<file path="src/rtl/vga_pkg.sv">
// Shared definitions for the VGA colour-depth reducer.
// Mode encodings, the 2x2 ordered-dither matrix and the default sync level.
package vga_pkg;

    typedef enum logic [1:0] {
        MODE_TRUNC  = 2'd0,
        MODE_ROUND  = 2'd1,
        MODE_DITHER = 2'd2,
        MODE_RSVD   = 2'd3
    } mode_e;

    localparam logic SYNC_ACTIVE_DEFAULT = 1'b0;

    // Indexed [y parity][x parity]
    localparam logic [1:0] BAYER [2][2] = '{
        '{2'd0, 2'd2},
        '{2'd3, 2'd1}
    };

    function automatic logic [1:0] bayer(input logic y, input logic x);
        return BAYER[y][x];
    endfunction

endpackage

</file>
<file path="src/rtl/color_quantize.sv">
// One colour channel: offset add (stage 1), saturate and shift (stage 2).
// Saturation keys off the carry bit so full-scale sums never wrap to zero.
module color_quantize
    import vga_pkg::*;
#(
    parameter int IN_BITS  = 8,
    parameter int OUT_BITS = 4
) (
    input  logic                clk,
    input  logic                rst,
    input  logic [IN_BITS-1:0]  pix_in,
    input  logic [IN_BITS-1:0]  offset,
    output logic [OUT_BITS-1:0] pix_out
);

    localparam int D = IN_BITS - OUT_BITS;

    logic [IN_BITS:0]    sum_d;
    logic [IN_BITS:0]    sum_q;
    logic [IN_BITS:0]    shifted;
    logic [OUT_BITS-1:0] pix_d;
    logic [OUT_BITS-1:0] pix_q;
    logic                unused_shift;

    always_comb begin
        sum_d   = {1'b0, pix_in} + {1'b0, offset};
        shifted = sum_q >> D;
        pix_d   = sum_q[IN_BITS] ? '1 : shifted[OUT_BITS-1:0];
    end

    assign unused_shift = ^shifted[IN_BITS:OUT_BITS];

    always_ff @(posedge clk) begin
        if (rst) begin
            sum_q <= '0;
            pix_q <= '0;
        end else begin
            sum_q <= sum_d;
            pix_q <= pix_d;
        end
    end

    assign pix_out = pix_q;

endmodule

</file>
<file path="src/rtl/vga_color_reducer.sv">
// Reduces VGA colour depth by truncation, rounding or 2x2 ordered dither.
// Two-clock pipeline; syncs travel alongside the colour so they stay aligned.
module vga_color_reducer
    import vga_pkg::*;
#(
    parameter int   IN_BITS     = 8,
    parameter int   OUT_BITS    = 4,
    parameter logic SYNC_ACTIVE = SYNC_ACTIVE_DEFAULT
) (
    input  logic                CLK_25MHZ,
    input  logic                RESET,
    input  logic [1:0]          MODE,
    input  logic                VGA_HSYNC_IN,
    input  logic                VGA_VSYNC_IN,
    input  logic [IN_BITS-1:0]  VGA_RED_IN,
    input  logic [IN_BITS-1:0]  VGA_GREEN_IN,
    input  logic [IN_BITS-1:0]  VGA_BLUE_IN,
    output logic                VGA_HSYNC,
    output logic                VGA_VSYNC,
    output logic [OUT_BITS-1:0] VGA_RED,
    output logic [OUT_BITS-1:0] VGA_GREEN,
    output logic [OUT_BITS-1:0] VGA_BLUE
);

    localparam int D   = IN_BITS - OUT_BITS;
    localparam int RSH = (D > 0) ? D - 1 : 0;
    localparam int RND = (D > 0) ? (1 << RSH) : 0;
    localparam int DSH = (D >= 2) ? D - 2 : 0;

    logic  hs_act;
    logic  vs_act;

    logic  x_d, x_q;
    logic  y_d, y_q;
    logic  hs_prev_d, hs_prev_q;
    logic  vs_prev_d, vs_prev_q;
    mode_e mode_d, mode_q;
    logic  hs1_d, hs1_q;
    logic  vs1_d, vs1_q;
    logic  hs2_d, hs2_q;
    logic  vs2_d, vs2_q;

    logic [1:0]         bay;
    logic [IN_BITS-1:0] offset;

    assign hs_act = (VGA_HSYNC_IN == SYNC_ACTIVE);
    assign vs_act = (VGA_VSYNC_IN == SYNC_ACTIVE);

    always_comb begin
        x_d       = hs_act ? 1'b0 : ~x_q;
        y_d       = y_q;
        mode_d    = mode_q;
        hs_prev_d = hs_act;
        vs_prev_d = vs_act;
        hs1_d     = VGA_HSYNC_IN;
        vs1_d     = VGA_VSYNC_IN;
        hs2_d     = hs1_q;
        vs2_d     = vs1_q;
        if (vs_act) begin
            y_d = 1'b0;
        end else if (hs_act && !hs_prev_q) begin
            y_d = ~y_q;
        end
        // New mode only takes hold at the start of a frame
        if (vs_act && !vs_prev_q) begin
            mode_d = mode_e'(MODE);
        end
    end

    always_comb begin
        bay    = bayer(y_q, x_q);
        offset = '0;
        if (D > 0) begin
            unique case (mode_q)
                MODE_ROUND: offset = IN_BITS'(RND);
                MODE_DITHER: begin
                    if (D == 1) begin
                        offset = IN_BITS'(bay >> 1);
                    end else begin
                        offset = IN_BITS'(bay) << DSH;
                    end
                end
                default: offset = '0;
            endcase
        end
    end

    always_ff @(posedge CLK_25MHZ) begin
        if (RESET) begin
            x_q       <= 1'b0;
            y_q       <= 1'b0;
            hs_prev_q <= 1'b0;
            vs_prev_q <= 1'b0;
            mode_q    <= MODE_TRUNC;
            hs1_q     <= ~SYNC_ACTIVE;
            vs1_q     <= ~SYNC_ACTIVE;
            hs2_q     <= ~SYNC_ACTIVE;
            vs2_q     <= ~SYNC_ACTIVE;
        end else begin
            x_q       <= x_d;
            y_q       <= y_d;
            hs_prev_q <= hs_prev_d;
            vs_prev_q <= vs_prev_d;
            mode_q    <= mode_d;
            hs1_q     <= hs1_d;
            vs1_q     <= vs1_d;
            hs2_q     <= hs2_d;
            vs2_q     <= vs2_d;
        end
    end

    color_quantize #(
        .IN_BITS (IN_BITS),
        .OUT_BITS(OUT_BITS)
    ) u_red (
        .clk    (CLK_25MHZ),
        .rst    (RESET),
        .pix_in (VGA_RED_IN),
        .offset (offset),
        .pix_out(VGA_RED)
    );

    color_quantize #(
        .IN_BITS (IN_BITS),
        .OUT_BITS(OUT_BITS)
    ) u_green (
        .clk    (CLK_25MHZ),
        .rst    (RESET),
        .pix_in (VGA_GREEN_IN),
        .offset (offset),
        .pix_out(VGA_GREEN)
    );

    color_quantize #(
        .IN_BITS (IN_BITS),
        .OUT_BITS(OUT_BITS)
    ) u_blue (
        .clk    (CLK_25MHZ),
        .rst    (RESET),
        .pix_in (VGA_BLUE_IN),
        .offset (offset),
        .pix_out(VGA_BLUE)
    );

    assign VGA_HSYNC = hs2_q;
    assign VGA_VSYNC = vs2_q;

endmodule

</file>
<file path="config.mk">
export PLATFORM = asap7
export DESIGN_NAME = vga_color_reducer
export DESIGN_NICKNAME = d
export VERILOG_FILES = /design/src/rtl/vga_pkg.sv /design/src/rtl/color_quantize.sv /design/src/rtl/vga_color_reducer.sv
export SDC_FILE = /design/constraint.sdc
export NUM_CORES = 1
export LEC_CHECK = 0
export BUFFER_PORTS_ARGS = -buffer_cell BUFx4_ASAP7_75t_R
export CAP_MARGIN = 20
export CELL_PAD_IN_SITES_DETAIL_PLACEMENT = 0
export CELL_PAD_IN_SITES_GLOBAL_PLACEMENT = 1
export CORE_MARGIN = 1.2
export CORE_UTILIZATION = 30
export CORNER = TC
export DETAILED_ROUTE_END_ITERATION = 12
export GPL_TIMING_DRIVEN = 0
export HOLD_SLACK_MARGIN = 2.0
export PLACE_DENSITY_LB_ADDON = 0.1
export SKIP_LAST_GASP = 1
export SLEW_MARGIN = 20
export SYNTH_ARGS = -nofsm -noshare
export SYNTH_HDL_FRONTEND = slang
export SYNTH_SLANG_ARGS = --single-unit
</file>
<file path="constraint.sdc">
# times in ps, capacitances in fF
create_clock -name CLK_25MHZ -period 460 [get_ports CLK_25MHZ]
set_input_delay 69 -clock CLK_25MHZ [delete_from_list [all_inputs] [get_ports CLK_25MHZ]]
set_output_delay 69 -clock CLK_25MHZ [all_outputs]
set_load 1 [all_outputs]
</file>
==> impl_results.md, run 1 <==
* Run status: complete, no violations
* Setup crit end kind: register
* Net count after synthesis at about 180
* Startpoint of the most critical register-to-register path: x_q$_SDFF_PP0_
* Relative slew margins at 0.803
* Leading cell types in the layout, fill and taps excluded: DFFHQNx1 (37), BUFx4 (36), INVx1 (28)
* Most area-consuming cells after synthesis: DFFHQNx1 (51%), AOI21x1 (9.9%), INVx1 (5.8%)
* Area enclosed by the die boundary at 117 sq um
* # Post-CTS Setup Buffers at 0
* Post-synthesis average cell area at around 0.14 sq um
* Most common cell after layout, fill and taps aside: DFFHQNx1
* Horizontal die dimension at about 11 um
* TritonCTS buffer count at 5
* Clock sinks at 37
* Category of the worst setup path launch point: register
* Number of buffers inserted by port buffering at 36
* Hold-critical path endpoint: u_red.pix_out[2]$_SDFF_PP0_
* Cell at the root of the clock tree: BUFx2
* Reported max-cap violation count at 0
* Last weighted congestion value of the routability-driven placer at 0.485
* Later-pin clock latency in the skew report at 52 ps
* Antenna Diode Count at 0
* Fraction of layout instances using a drive strength above 1 at 0.389
* Yosys warning total at 1
* Stages on the worst setup path at 5
* Register bit count reported by yosys at 37
* Capture point of the worst reg-to-reg path: u_blue.sum_q[7]$_SDFF_PP0_
* Area of the mapped netlist at 21.2 sq um
* Core outline area at a little under 70 sq um
* Antenna-violating nets left at 0
* Count of cells along the worst hold path at 2
* Total negative slack for setup checks at 0 ps
* Layout-stage area growth over the synthesis result at 28.5%
* CP Buf/Inv Count at 0
* Detailed placer's ending HPWL at 278 um
* Post-synthesis instance total at around 150
* Vertical extent of the die at 10.8 um
* Share of the yosys chip area belonging to registers at 0.509
* Leak pwr at roughly 23 nW
* Count of cells along the worst register-to-register path at 5
* Site Rows at 30
* Slew @ Worst Pin at 62.9 ps
* Total GRT Usage at 0.0382
* Setup repair after global routing missed its margin: false
* Hold Worst Slack at 31.7 ps
* Path category of the worst min-delay check: input pin to register
* Number of global-route vias before repair at 1310
* Post-route fraction of the period consumed by the critical path at 0.522
* CTS tree: done
* H-tree depth reported by CTS at 2
* Via-per-instance ratio at 5.07
* Number of failing hold endpoints at the final stage at 0
* Pwr/cell area at 6490 nW/um^2
* CTS resizes at 0
* Max-slew violations at 0
* Number of buffers on the longest clock path at 2
* Total congestion overflow at 0
* Unique cell type count in the Yosys netlist at 20
* Time the final worst path needs with I/O delays and setup at 240 ps
* Wirelength, routed at 336 um
* Count of TritonRoute iterations in the first routing pass at 2
* Final count of negative-setup-slack endpoints at 0
* Max Clock Skew at 4.37 ps
* Crit path DAT at between 200 and 300 ps
* Clock slew at reported path FFs at 35 ps
* Post-CTS Hold Buffers at 0
* CP top delay family: flip-flops
* Top-level I/O count at 44
* Max rail drop VDD at ~1.6 mV
* WS Path Type: register to register
* Critical path data required time at 501 ps
* # nets final at 222
* Largest stage delay on the critical path at around 73 ps
* DRC violation count after routing at 0
* Crit path max-delay cell type: DFFHQNx1
* Crit path max fanout at 5
* Initial Util at 0.315
* Maximum frequency from static timing analysis at 4170 MHz
* Filler instances at 340
* Library cell with the largest summed area after synthesis: DFFHQNx1
* Wire per inst at ~1.3 um
* Total via count after detailed routing at ~1300
* DRC marker count from the first detailed-route iteration at 11
* First-pass GRT wire length at 548 um
* Worst Hold Launch: RESET
* Register-to-Register Setup Slack at between 200 and 250 ps
* Critical path, cell by cell: MAJx2, AND4x1, OA31x2, AND3x1, OA21x2
* Fraction of post-synthesis cell area in the top cell type by area at 0.509
* Pin count of the biggest net entering global routing at 12
## synthesized netlist by cell type
| cell | instances |
|---|---|
| MAJx2 | 3 |
| OA21x2 | 6 |
| NAND2x1 | 3 |
| INVx1 | 28 |
| OA211x2 | 2 |
| XOR2x1 | 5 |
| DFFHQNx1 | 37 |
| AND4x1 | 7 |
| AND5x1 | 3 |
| OAI21x1 | 1 |
| XOR2x2 | 1 |
| AND2x2 | 9 |
| AND3x1 | 10 |
| INVx2 | 1 |
| OA31x2 | 3 |
| OR3x1 | 4 |
| BUFx2 | 4 |
| OR2x2 | 2 |
| AO21x1 | 2 |
| AOI21x1 | 18 |
## registers in the layout, indices dropped and copies added, names as in the netlist, 2 cells and up
register,cells
u_blue.pix_out,4
u_blue.sum_q,5
u_green.pix_out,4
u_red.sum_q,5
u_green.sum_q,5
u_red.pix_out,4
mode_q,2
## metrics by stage
step	instances	total power, mW	setup slack (ps)	util	area (sq um)
CTS	253	0.178	218	0.405	27.3
global route	253	0.182	214	0.405	27.3
detailed placement	245	0.133	203	0.395	26.6
floorplan	149	0.121	233	-	21.2
global placement	245	0.132	203	0.395	26.6
finish	253	0.177	220	0.405	27.3
## cell type report
| type | count | area, sq um | share of cell area |
|---|---|---|---|
| Timing Repair Buffer | 36 | 3.67 | 0.135 |
| Sequential cell | 37 | 10.8 | 0.396 |
| Inverter | 29 | 1.28 | 0.0471 |
| Clock buffer | 7 | 0.554 | 0.0203 |
| Multi-Input combinational cell | 79 | 8.84 | 0.324 |
| Buffer | 4 | 0.292 | 0.0107 |
| Clock inverter | 1 | 0.0729 | 0.00268 |
| Tap cell | 60 | 1.75 | 0.0642 |
## worst reg2reg max path, stage delays in order (launching register included)
cell and delay, ps:
DFFHQNx1 73, MAJx2 32, AND4x1 36, OA31x2 40, AND3x1 27, OA21x2 21
## worst max path at each step
| stage | from | endpoint | slack (ps) |
|---|---|---|---|
| after detailed placement | VGA_GREEN_IN[3] | u_green.sum_q[7]$_SDFF_PP0_ | 203 |
| after CTS | x_q$_SDFF_PP0_ | u_green.sum_q[7]$_SDFF_PP0_ | 218 |
| after floorplan | VGA_BLUE_IN[2] | u_blue.sum_q[7]$_SDFF_PP0_ | 233 |
| after global placement | VGA_GREEN_IN[3] | u_green.sum_q[7]$_SDFF_PP0_ | 203 |
| final | x_q$_SDFF_PP0_ | u_blue.sum_q[7]$_SDFF_PP0_ | 220 |
| after global routing | x_q$_SDFF_PP0_ | u_red.sum_q[7]$_SDFF_PP0_ | 214 |
## where the power goes
group          internal, mW  switching (mW)  leakage (nW)  total [mW]
clock                0.0180          0.0306         0.622      0.0487
combinational        0.0151          0.0111          13.9      0.0262
sequential           0.0993         0.00274          8.32       0.102
total                 0.132          0.0445          22.8       0.177
## kinds of logic after synthesis
logic type,after synthesis,share of synthesized area
DFF,37,0.509
xor gates and xnor gates,6,0.0488
AOI/OAI and AO/OA,32,0.184
and+or+nand+nor,38,0.166
adders and majority gates,3,0.0186
buffers and inverters,33,0.0743
## layer usage
metal,GRT usage,routed length (um),vias to the layer above,share of wire
M1,-,-,569,-
M2,0.0732,132,627,0.39
M3,0.0719,150,68,0.45
M4,0.0248,33,19,0.098
M5,0.0180,19,0,0.057
M6,0,0,0,0
M7,0,0,-,0
Note: power is estimated with default switching activity, not from simulation.
==> inputs of run 2 (changes only) <==
==> constraint.sdc (replaced) <==
# times in ps, capacitances in fF
create_clock -name CLK_25MHZ -period 225 [get_ports CLK_25MHZ]
set_input_delay 33.75 -clock CLK_25MHZ [delete_from_list [all_inputs] [get_ports CLK_25MHZ]]
set_output_delay 33.75 -clock CLK_25MHZ [all_outputs]
set_load 1 [all_outputs]
==> impl_results.md, run 2 (synthesized netlist as in run 1, its figures left out) <==
* Setup crit end kind: register (unchanged)
* WS Path Type: register to register (unchanged)
* Antenna Diode Count at 0 (unchanged)
* Detailed placer's ending HPWL at 275 um (was 278 um)
* Wire per inst at 1.27 um (was 1.33 um)
* Number of buffers inserted by port buffering at 36 (unchanged)
* Max-slew violations at 0 (unchanged)
* Pin count of the biggest net entering global routing at 12 (unchanged)
* Util after Layout at 0.418 (was 0.405)
* Initial Util at 0.315 (unchanged)
* Clock slew at reported path FFs at 33 ps (was 35 ps)
* Crit path max fanout at 5 (unchanged)
* Min setup slack post-route at -11.1 ps (was 220 ps)
* Final count of negative-setup-slack endpoints at 12 (was 0)
* Leading cell types in the layout, fill and taps excluded: DFFHQNx1 (37), BUFx4 (36), INVx1 (28) (unchanged)
* Pwr Total at 0.365 mW (was 0.177 mW)
* Filler instances at 330 (was 340)
* Area of the multi-input gates at 8.84 sq um (unchanged)
* M4 layer wire length in the routed design at 37 um (was 33 um)
* Total GRT Usage at 0.0391 (was 0.0382)
* H-tree depth reported by CTS at 2 (unchanged)
* Area taken by flip-flops and latches at 10.8 sq um (unchanged)
* First-pass GRT wire length at 563 um (was 548 um)
* Leading registers by flop count: u_blue.sum_q x5, u_green.sum_q x5, u_red.sum_q x5 (unchanged)
* Fraction of layout instances using a drive strength above 1 at 0.424 (was 0.389)
* Most common cell after layout, fill and taps aside: DFFHQNx1 (unchanged)
* Core outline area at 67.4 sq um (unchanged)
* Number of failing hold endpoints at the final stage at 0 (unchanged)
* Later-pin clock latency in the skew report at 52 ps (about the same)
* Reported max-cap violation count at 0 (unchanged)
* Post-route fraction of the period consumed by the critical path at 1.05 (was 0.522)
* Number of global-route vias before repair at 1335 (was 1310)
* Total via count after detailed routing at 1340 (was 1283)
* Category of the worst setup path launch point: register (unchanged)
* Antenna-violating nets left at 0 (unchanged)
* Area enclosed by the die boundary at 117 sq um (unchanged)
* Wirelength, routed at 336 um (unchanged)
* Total congestion overflow at 0 (unchanged)
* Clock sinks at 37 (unchanged)
* Run status: finished with violations (was complete, no violations)
* DRC violation count after routing at 0 (unchanged)
* Max Clock Skew at 4.58 ps (was 4.37 ps)
* Largest stage delay on the critical path at 71 ps (was 73 ps)
* Max rail drop VDD at 2.32 mV (was 1.55 mV)
* Pwr/cell area at 13000 nW/um^2 (was 6490 nW/um^2)
* Critical path, cell by cell: MAJx2, AND4x1, OA31x2, AND3x1, OA21x2 (unchanged)
* M2 wire length at 127 um (was 132 um)
* CTS tree: done (unchanged)
* Leak pwr at 24.0 nW (was 22.8 nW)
* Cell at the root of the clock tree: BUFx2 (unchanged)
* Maximum frequency from static timing analysis at 4240 MHz (was 4170 MHz)
* Setup repair after global routing missed its margin: true (was false)
* Last weighted congestion value of the routability-driven placer at 0.485 (unchanged)
* Vertical extent of the die at 10.8 um (unchanged)
* Critical path data required time at 265 ps (was 501 ps)
* Count of TritonRoute iterations in the first routing pass at 2 (unchanged)
* Number of buffers on the longest clock path at 2 (unchanged)
* DRC marker count from the first detailed-route iteration at 10 (was 11)
* Failing checks: setup timing
* Layout-stage area growth over the synthesis result at 32.9% (was 28.5%)
* M3 WL post-DR at 151 um (was 150 um)
* Horizontal die dimension at 10.8 um (unchanged)
* Slew @ Worst Pin at 62.8 ps (was 62.9 ps)
* Time the final worst path needs with I/O delays and setup at 236 ps (was 240 ps)
* Relative slew margins at 0.804 (was 0.803)
* Site Rows at 30 (unchanged)
* TritonCTS buffer count at 5 (unchanged)
* Crit path DAT at 277 ps (was 281 ps)
* Top-level I/O count at 44 (unchanged)
* Via-per-instance ratio at 5.06 (was 5.07)
* # nets final at 234 (was 222)
* Crit path max-delay cell type: DFFHQNx1 (unchanged)
* Path category of the worst min-delay check: input pin to register (unchanged)
-- run 2: cell count changes in the layout (fill, tap and decap cells not counted) --
cell	delta
BUFx2	+8
BUFx3	+4
-- run 2: where the power goes --
group / leakage (nW) / total [mW] / internal [mW] / switching (mW)
clock network: 0.622 / 0.0994 / 0.0369 / 0.0625
logic: 15.1 / 0.0578 / 0.0340 / 0.0238
registers: 8.32 / 0.208 / 0.203 / 0.00519
total: 24.0 / 0.365 / 0.274 / 0.0915
-- run 2: what timing repair did --
item,in CTS,in global routing
setup buffers,3,1
endpoints found under the setup margin,13,15
resized for setup,0,0
pin swaps,6,3
hold buffers,6,2
hold endpoints to repair,7,2
-- run 2: through the flow --
step	hold WS (ps)	instance area, sq um	setup TNS [ps]	worst slack, ps	std cells
after floorplan	35.8	21.2	0	1.38	149
after global placement	46.0	26.6	-66.9	-11.5	245
after detailed placement	46.1	26.6	-71.6	-10.9	245
after CTS	3.24	27.9	-85.6	-12.3	262
after global routing	3.38	28.2	-196	-19.7	265
final	5.90	28.2	-72.1	-11.1	265
-- run 2: final timing paths --
path | startpoint | endpoint | slack, ps | cells after the start
max | x_q$_SDFF_PP0_ | u_green.sum_q[7]$_SDFF_PP0_ | -11 | 5
min | VGA_RED_IN[6] | u_red.sum_q[8]$_SDFF_PP0_ | 6 | 2
max reg2reg | x_q$_SDFF_PP0_ | u_green.sum_q[7]$_SDFF_PP0_ | -11 | 5
min reg2reg | hs1_q$_SDFF_PP1_ | VGA_HSYNC$_SDFF_PP1_ | 45 | 1
-- run 2: worst max-delay path, delay by kind of cell, from the launching register on --
kind                     cells  cell delay, ps
AND/OR/NAND/NOR              2              62
adder cells (fa/ha/maj)      1              31
flip-flops                   1              71
AO/OA/AOI/OAI                2              59
-- run 2: cell type report --
| type | count | share of cell area |
|---|---|---|
| Buffer | 4 | 0.0103 |
| Sequential cell | 37 | 0.383 |
| Inverter | 29 | 0.0455 |
| Timing Repair Buffer | 48 | 0.163 |
| Multi-Input combinational cell | 79 | 0.314 |
| Tap cell | 60 | 0.0621 |
| Clock inverter | 1 | 0.00259 |
| Clock buffer | 7 | 0.0197 |
-- run 2: per-layer routing --
layer  track usage  part of all wire
M7               0                 0
M6               0                 0
M5          0.0191             0.057
M4          0.0248              0.11
M3          0.0724              0.45
M2          0.0767              0.38
==> inputs of run 3 (changes only) <==
--- a/config.mk
+++ b/config.mk
@@ -10,7 +10,7 @@
 export CELL_PAD_IN_SITES_DETAIL_PLACEMENT = 0
 export CELL_PAD_IN_SITES_GLOBAL_PLACEMENT = 1
 export CORE_MARGIN = 1.2
-export CORE_UTILIZATION = 30
+export CORE_UTILIZATION = 35
 export CORNER = TC
 export DETAILED_ROUTE_END_ITERATION = 12
 export GPL_TIMING_DRIVEN = 0
==> impl_results.md, run 3 (synthesized netlist as in run 1, its figures left out) <==
* Number of cells after detailed placement at 241 (was 245)
* Wirelength, routed at 327 um (was 336 um)
* Max rail drop VDD at 2.86 mV (was 2.32 mV)
* Part of the total power dissipated in combinational logic at 0.156 (was 0.158)
* Antenna Diode Count at 0 (unchanged)
* CTS tree: done (unchanged)
* Category of the worst setup path launch point: register (unchanged)
* Largest stage delay on the critical path at 72 ps (was 71 ps)
* Most common cell after layout, fill and taps aside: DFFHQNx1 (unchanged)
* Fraction of layout instances using a drive strength above 1 at 0.407 (was 0.424)
* Relative slew margins at 0.805 (was 0.804)
* Core outline area at 58.4 sq um (was 67.4 sq um)
* Layout-stage area growth over the synthesis result at 30.8% (was 32.9%)
* TritonCTS buffer count at 5 (unchanged)
* M2 wire length at 115 um (was 127 um)
* H-tree depth reported by CTS at 2 (unchanged)
* Via-per-instance ratio at 5.20 (was 5.06)
* Crit path DAT at 275 ps (was 277 ps)
* Critical path, cell by cell: MAJx2, AND4x1, OA31x2, AND3x1, OA21x2 (unchanged)
* Number of buffers on the longest clock path at 2 (unchanged)
* DRC marker count from the first detailed-route iteration at 15 (was 10)
* Max-slew violations at 0 (unchanged)
* WS Path Type: register to register (unchanged)
* Net switching component of the power at 0.0849 mW (was 0.0915 mW)
* Last weighted congestion value of the routability-driven placer at 0.502 (was 0.485)
* CP top delay family: flip-flops (unchanged)
* Reported max-cap violation count at 0 (unchanged)
* Area enclosed by the die boundary at 104 sq um (was 117 sq um)
* Clock slew at reported path FFs at 30 ps (was 33 ps)
* Leading cell types in the layout, fill and taps excluded: DFFHQNx1 (37), BUFx4 (36), INVx1 (28) (unchanged)
* Pin count of the biggest net entering global routing at 11 (was 12)
* Setup repair after global routing missed its margin: true (unchanged)
* Register share of total power at 0.575 (was 0.570)
* Vertical extent of the die at 10.2 um (was 10.8 um)
* Number of global-route vias before repair at 1336 (was 1335)
* CTS resizes at 0 (unchanged)
* M3 WL post-DR at 162 um (was 151 um)
* Total via count after detailed routing at 1327 (was 1340)
* Maximum frequency from static timing analysis at 4220 MHz (was 4240 MHz)
* Crit path max-delay cell type: DFFHQNx1 (unchanged)
* Leak pwr at 23.9 nW (was 24.0 nW)
* Final Instance Count excl. Fillers at 255 (was 265)
* Critical path data required time at 263 ps (was 265 ps)
* Later-pin clock latency in the skew report at 49 ps (was 52 ps)
* Min setup slack post-route at -12.2 ps (was -11.1 ps)
* Total congestion overflow at 0 (unchanged)
* # nets final at 230 (was 234)
* Run status: finished with violations (unchanged)
* Horizontal die dimension at 10.2 um (was 10.8 um)
* Final Cell Area at 27.7 sq um (was 28.2 sq um)
* DRC violation count after routing at 0 (unchanged)
* Switching Share at 0.234 (was 0.251)
* Detailed placer's ending HPWL at 277 um (was 275 um)
* Top-level I/O count at 44 (unchanged)
* Path category of the worst min-delay check: input pin to register (unchanged)
* Failing checks: setup timing (unchanged)
* Antenna-violating nets left at 0 (unchanged)
* Setup crit end kind: register (unchanged)
* Leading registers by flop count: u_blue.sum_q x5, u_green.sum_q x5, u_red.sum_q x5 (unchanged)
* Site Rows at 28 (was 30)
* Max Clock Skew at 3.89 ps (was 4.58 ps)
* Wire per inst at 1.28 um (was 1.27 um)
* First-pass GRT wire length at 560 um (was 563 um)
* Post-detailed-placement cell area at 26.5 sq um (was 26.6 sq um)
* Pwr/cell area at 13100 nW/um^2 (was 13000 nW/um^2)
* Cell at the root of the clock tree: BUFx2 (unchanged)
* Initial Util at 0.363 (was 0.315)
* Post-route fraction of the period consumed by the critical path at 1.05 (about the same)
* Slew @ Worst Pin at 62.4 ps (was 62.8 ps)
* Number of failing hold endpoints at the final stage at 0 (unchanged)
* Clock sinks at 37 (unchanged)
* Int Pwr at 0.277 mW (was 0.274 mW)
* Number of buffers inserted by port buffering at 36 (unchanged)
* Time the final worst path needs with I/O delays and setup at 237 ps (was 236 ps)
* Total GRT Usage at 0.0432 (was 0.0391)
* Relative contribution of the clock network to total power at 0.269 (was 0.272)
* Final count of negative-setup-slack endpoints at 12 (unchanged)
* M4 layer wire length in the routed design at 35 um (was 37 um)
* CP Buf/Inv Count at 0 (unchanged)
* Count of TritonRoute iterations in the first routing pass at 4 (was 2)
* Filler instances at 295 (was 330)
* Crit path max fanout at 5 (unchanged)
run 3: changes by cell type in the layout (fill, tap and decap cells not counted):
| cell | change |
|---|---|
| BUFx2 | -6 |
| BUFx3 | +1 |
| BUFx4f | -1 |
| BUFx10 | +1 |
| INVx3 | -1 |
run 3: path summary, 6_finish.rpt:
| check | from | endpoint | slack, ps | depth (start not counted) |
|---|---|---|---|---|
| hold reg to reg | u_red.sum_q[4]$_SDFF_PP0_ | u_red.pix_out[0]$_SDFF_PP0_ | 43 | 1 |
| setup reg to reg | x_q$_SDFF_PP0_ | u_blue.sum_q[7]$_SDFF_PP0_ | -12 | 5 |
| hold / removal | VGA_RED_IN[7] | u_red.sum_q[8]$_SDFF_PP0_ | 6 | 2 |
| setup / recovery | x_q$_SDFF_PP0_ | u_blue.sum_q[7]$_SDFF_PP0_ | -12 | 5 |
run 3: timing repair:
item | 4_1_cts | 5_1_grt
pin swaps | 7 | 10
hold buffers | 1 | 2
setup buffers | 4 | 1
endpoints found under the setup margin | 14 | 15
hold endpoints to repair | 2 | 2
run 3: metrics by stage:
| stage | setup WS, ps | hold slack [ps] | power, mW | utilization | TNS [ps] |
|---|---|---|---|---|---|
| final | -12.2 | 6.47 | 0.362 | 0.475 | -85.2 |
| after global routing | -20.5 | 2.54 | 0.374 | 0.475 | -195 |
| after CTS | -13.6 | 2.40 | 0.364 | 0.471 | -104 |
| after detailed placement | -13.5 | 46.0 | 0.271 | 0.454 | -87.0 |
| after global placement | -10.7 | 46.0 | 0.270 | 0.454 | -61.9 |
| after floorplan | 1.38 | 35.8 | 0.248 | - | 0 |
run 3: cell type report:
cell class,count,area [sq um],share of cell area
Buffer,4,0.292,0.0105
Clock buffer,6,0.569,0.0205
Inverter,29,1.28,0.0463
Multi-Input combinational cell,79,8.84,0.319
Sequential cell,37,10.8,0.389
Tap cell,56,1.63,0.0589
Timing Repair Buffer,44,4.33,0.156
run 3: metal layers:
metal	global-route usage	up-vias	share of wire
M3	0.0871	63	0.50
M5	0.0175	0	0.040
M7	0	-	0
M4	0.0264	18	0.11
M2	0.0803	663	0.35
M1	-	583	-
M6	0	0	0
run 3: power by group through the flow:
stage	clock [mW]	sequential (mW)	combinational (mW)
floorplan	0	0.216	0.0314
global placement	0	0.217	0.0534
detailed placement	0	0.217	0.0541
CTS	0.0996	0.209	0.0556
global route	0.105	0.209	0.0594
finish	0.0975	0.208	0.0563
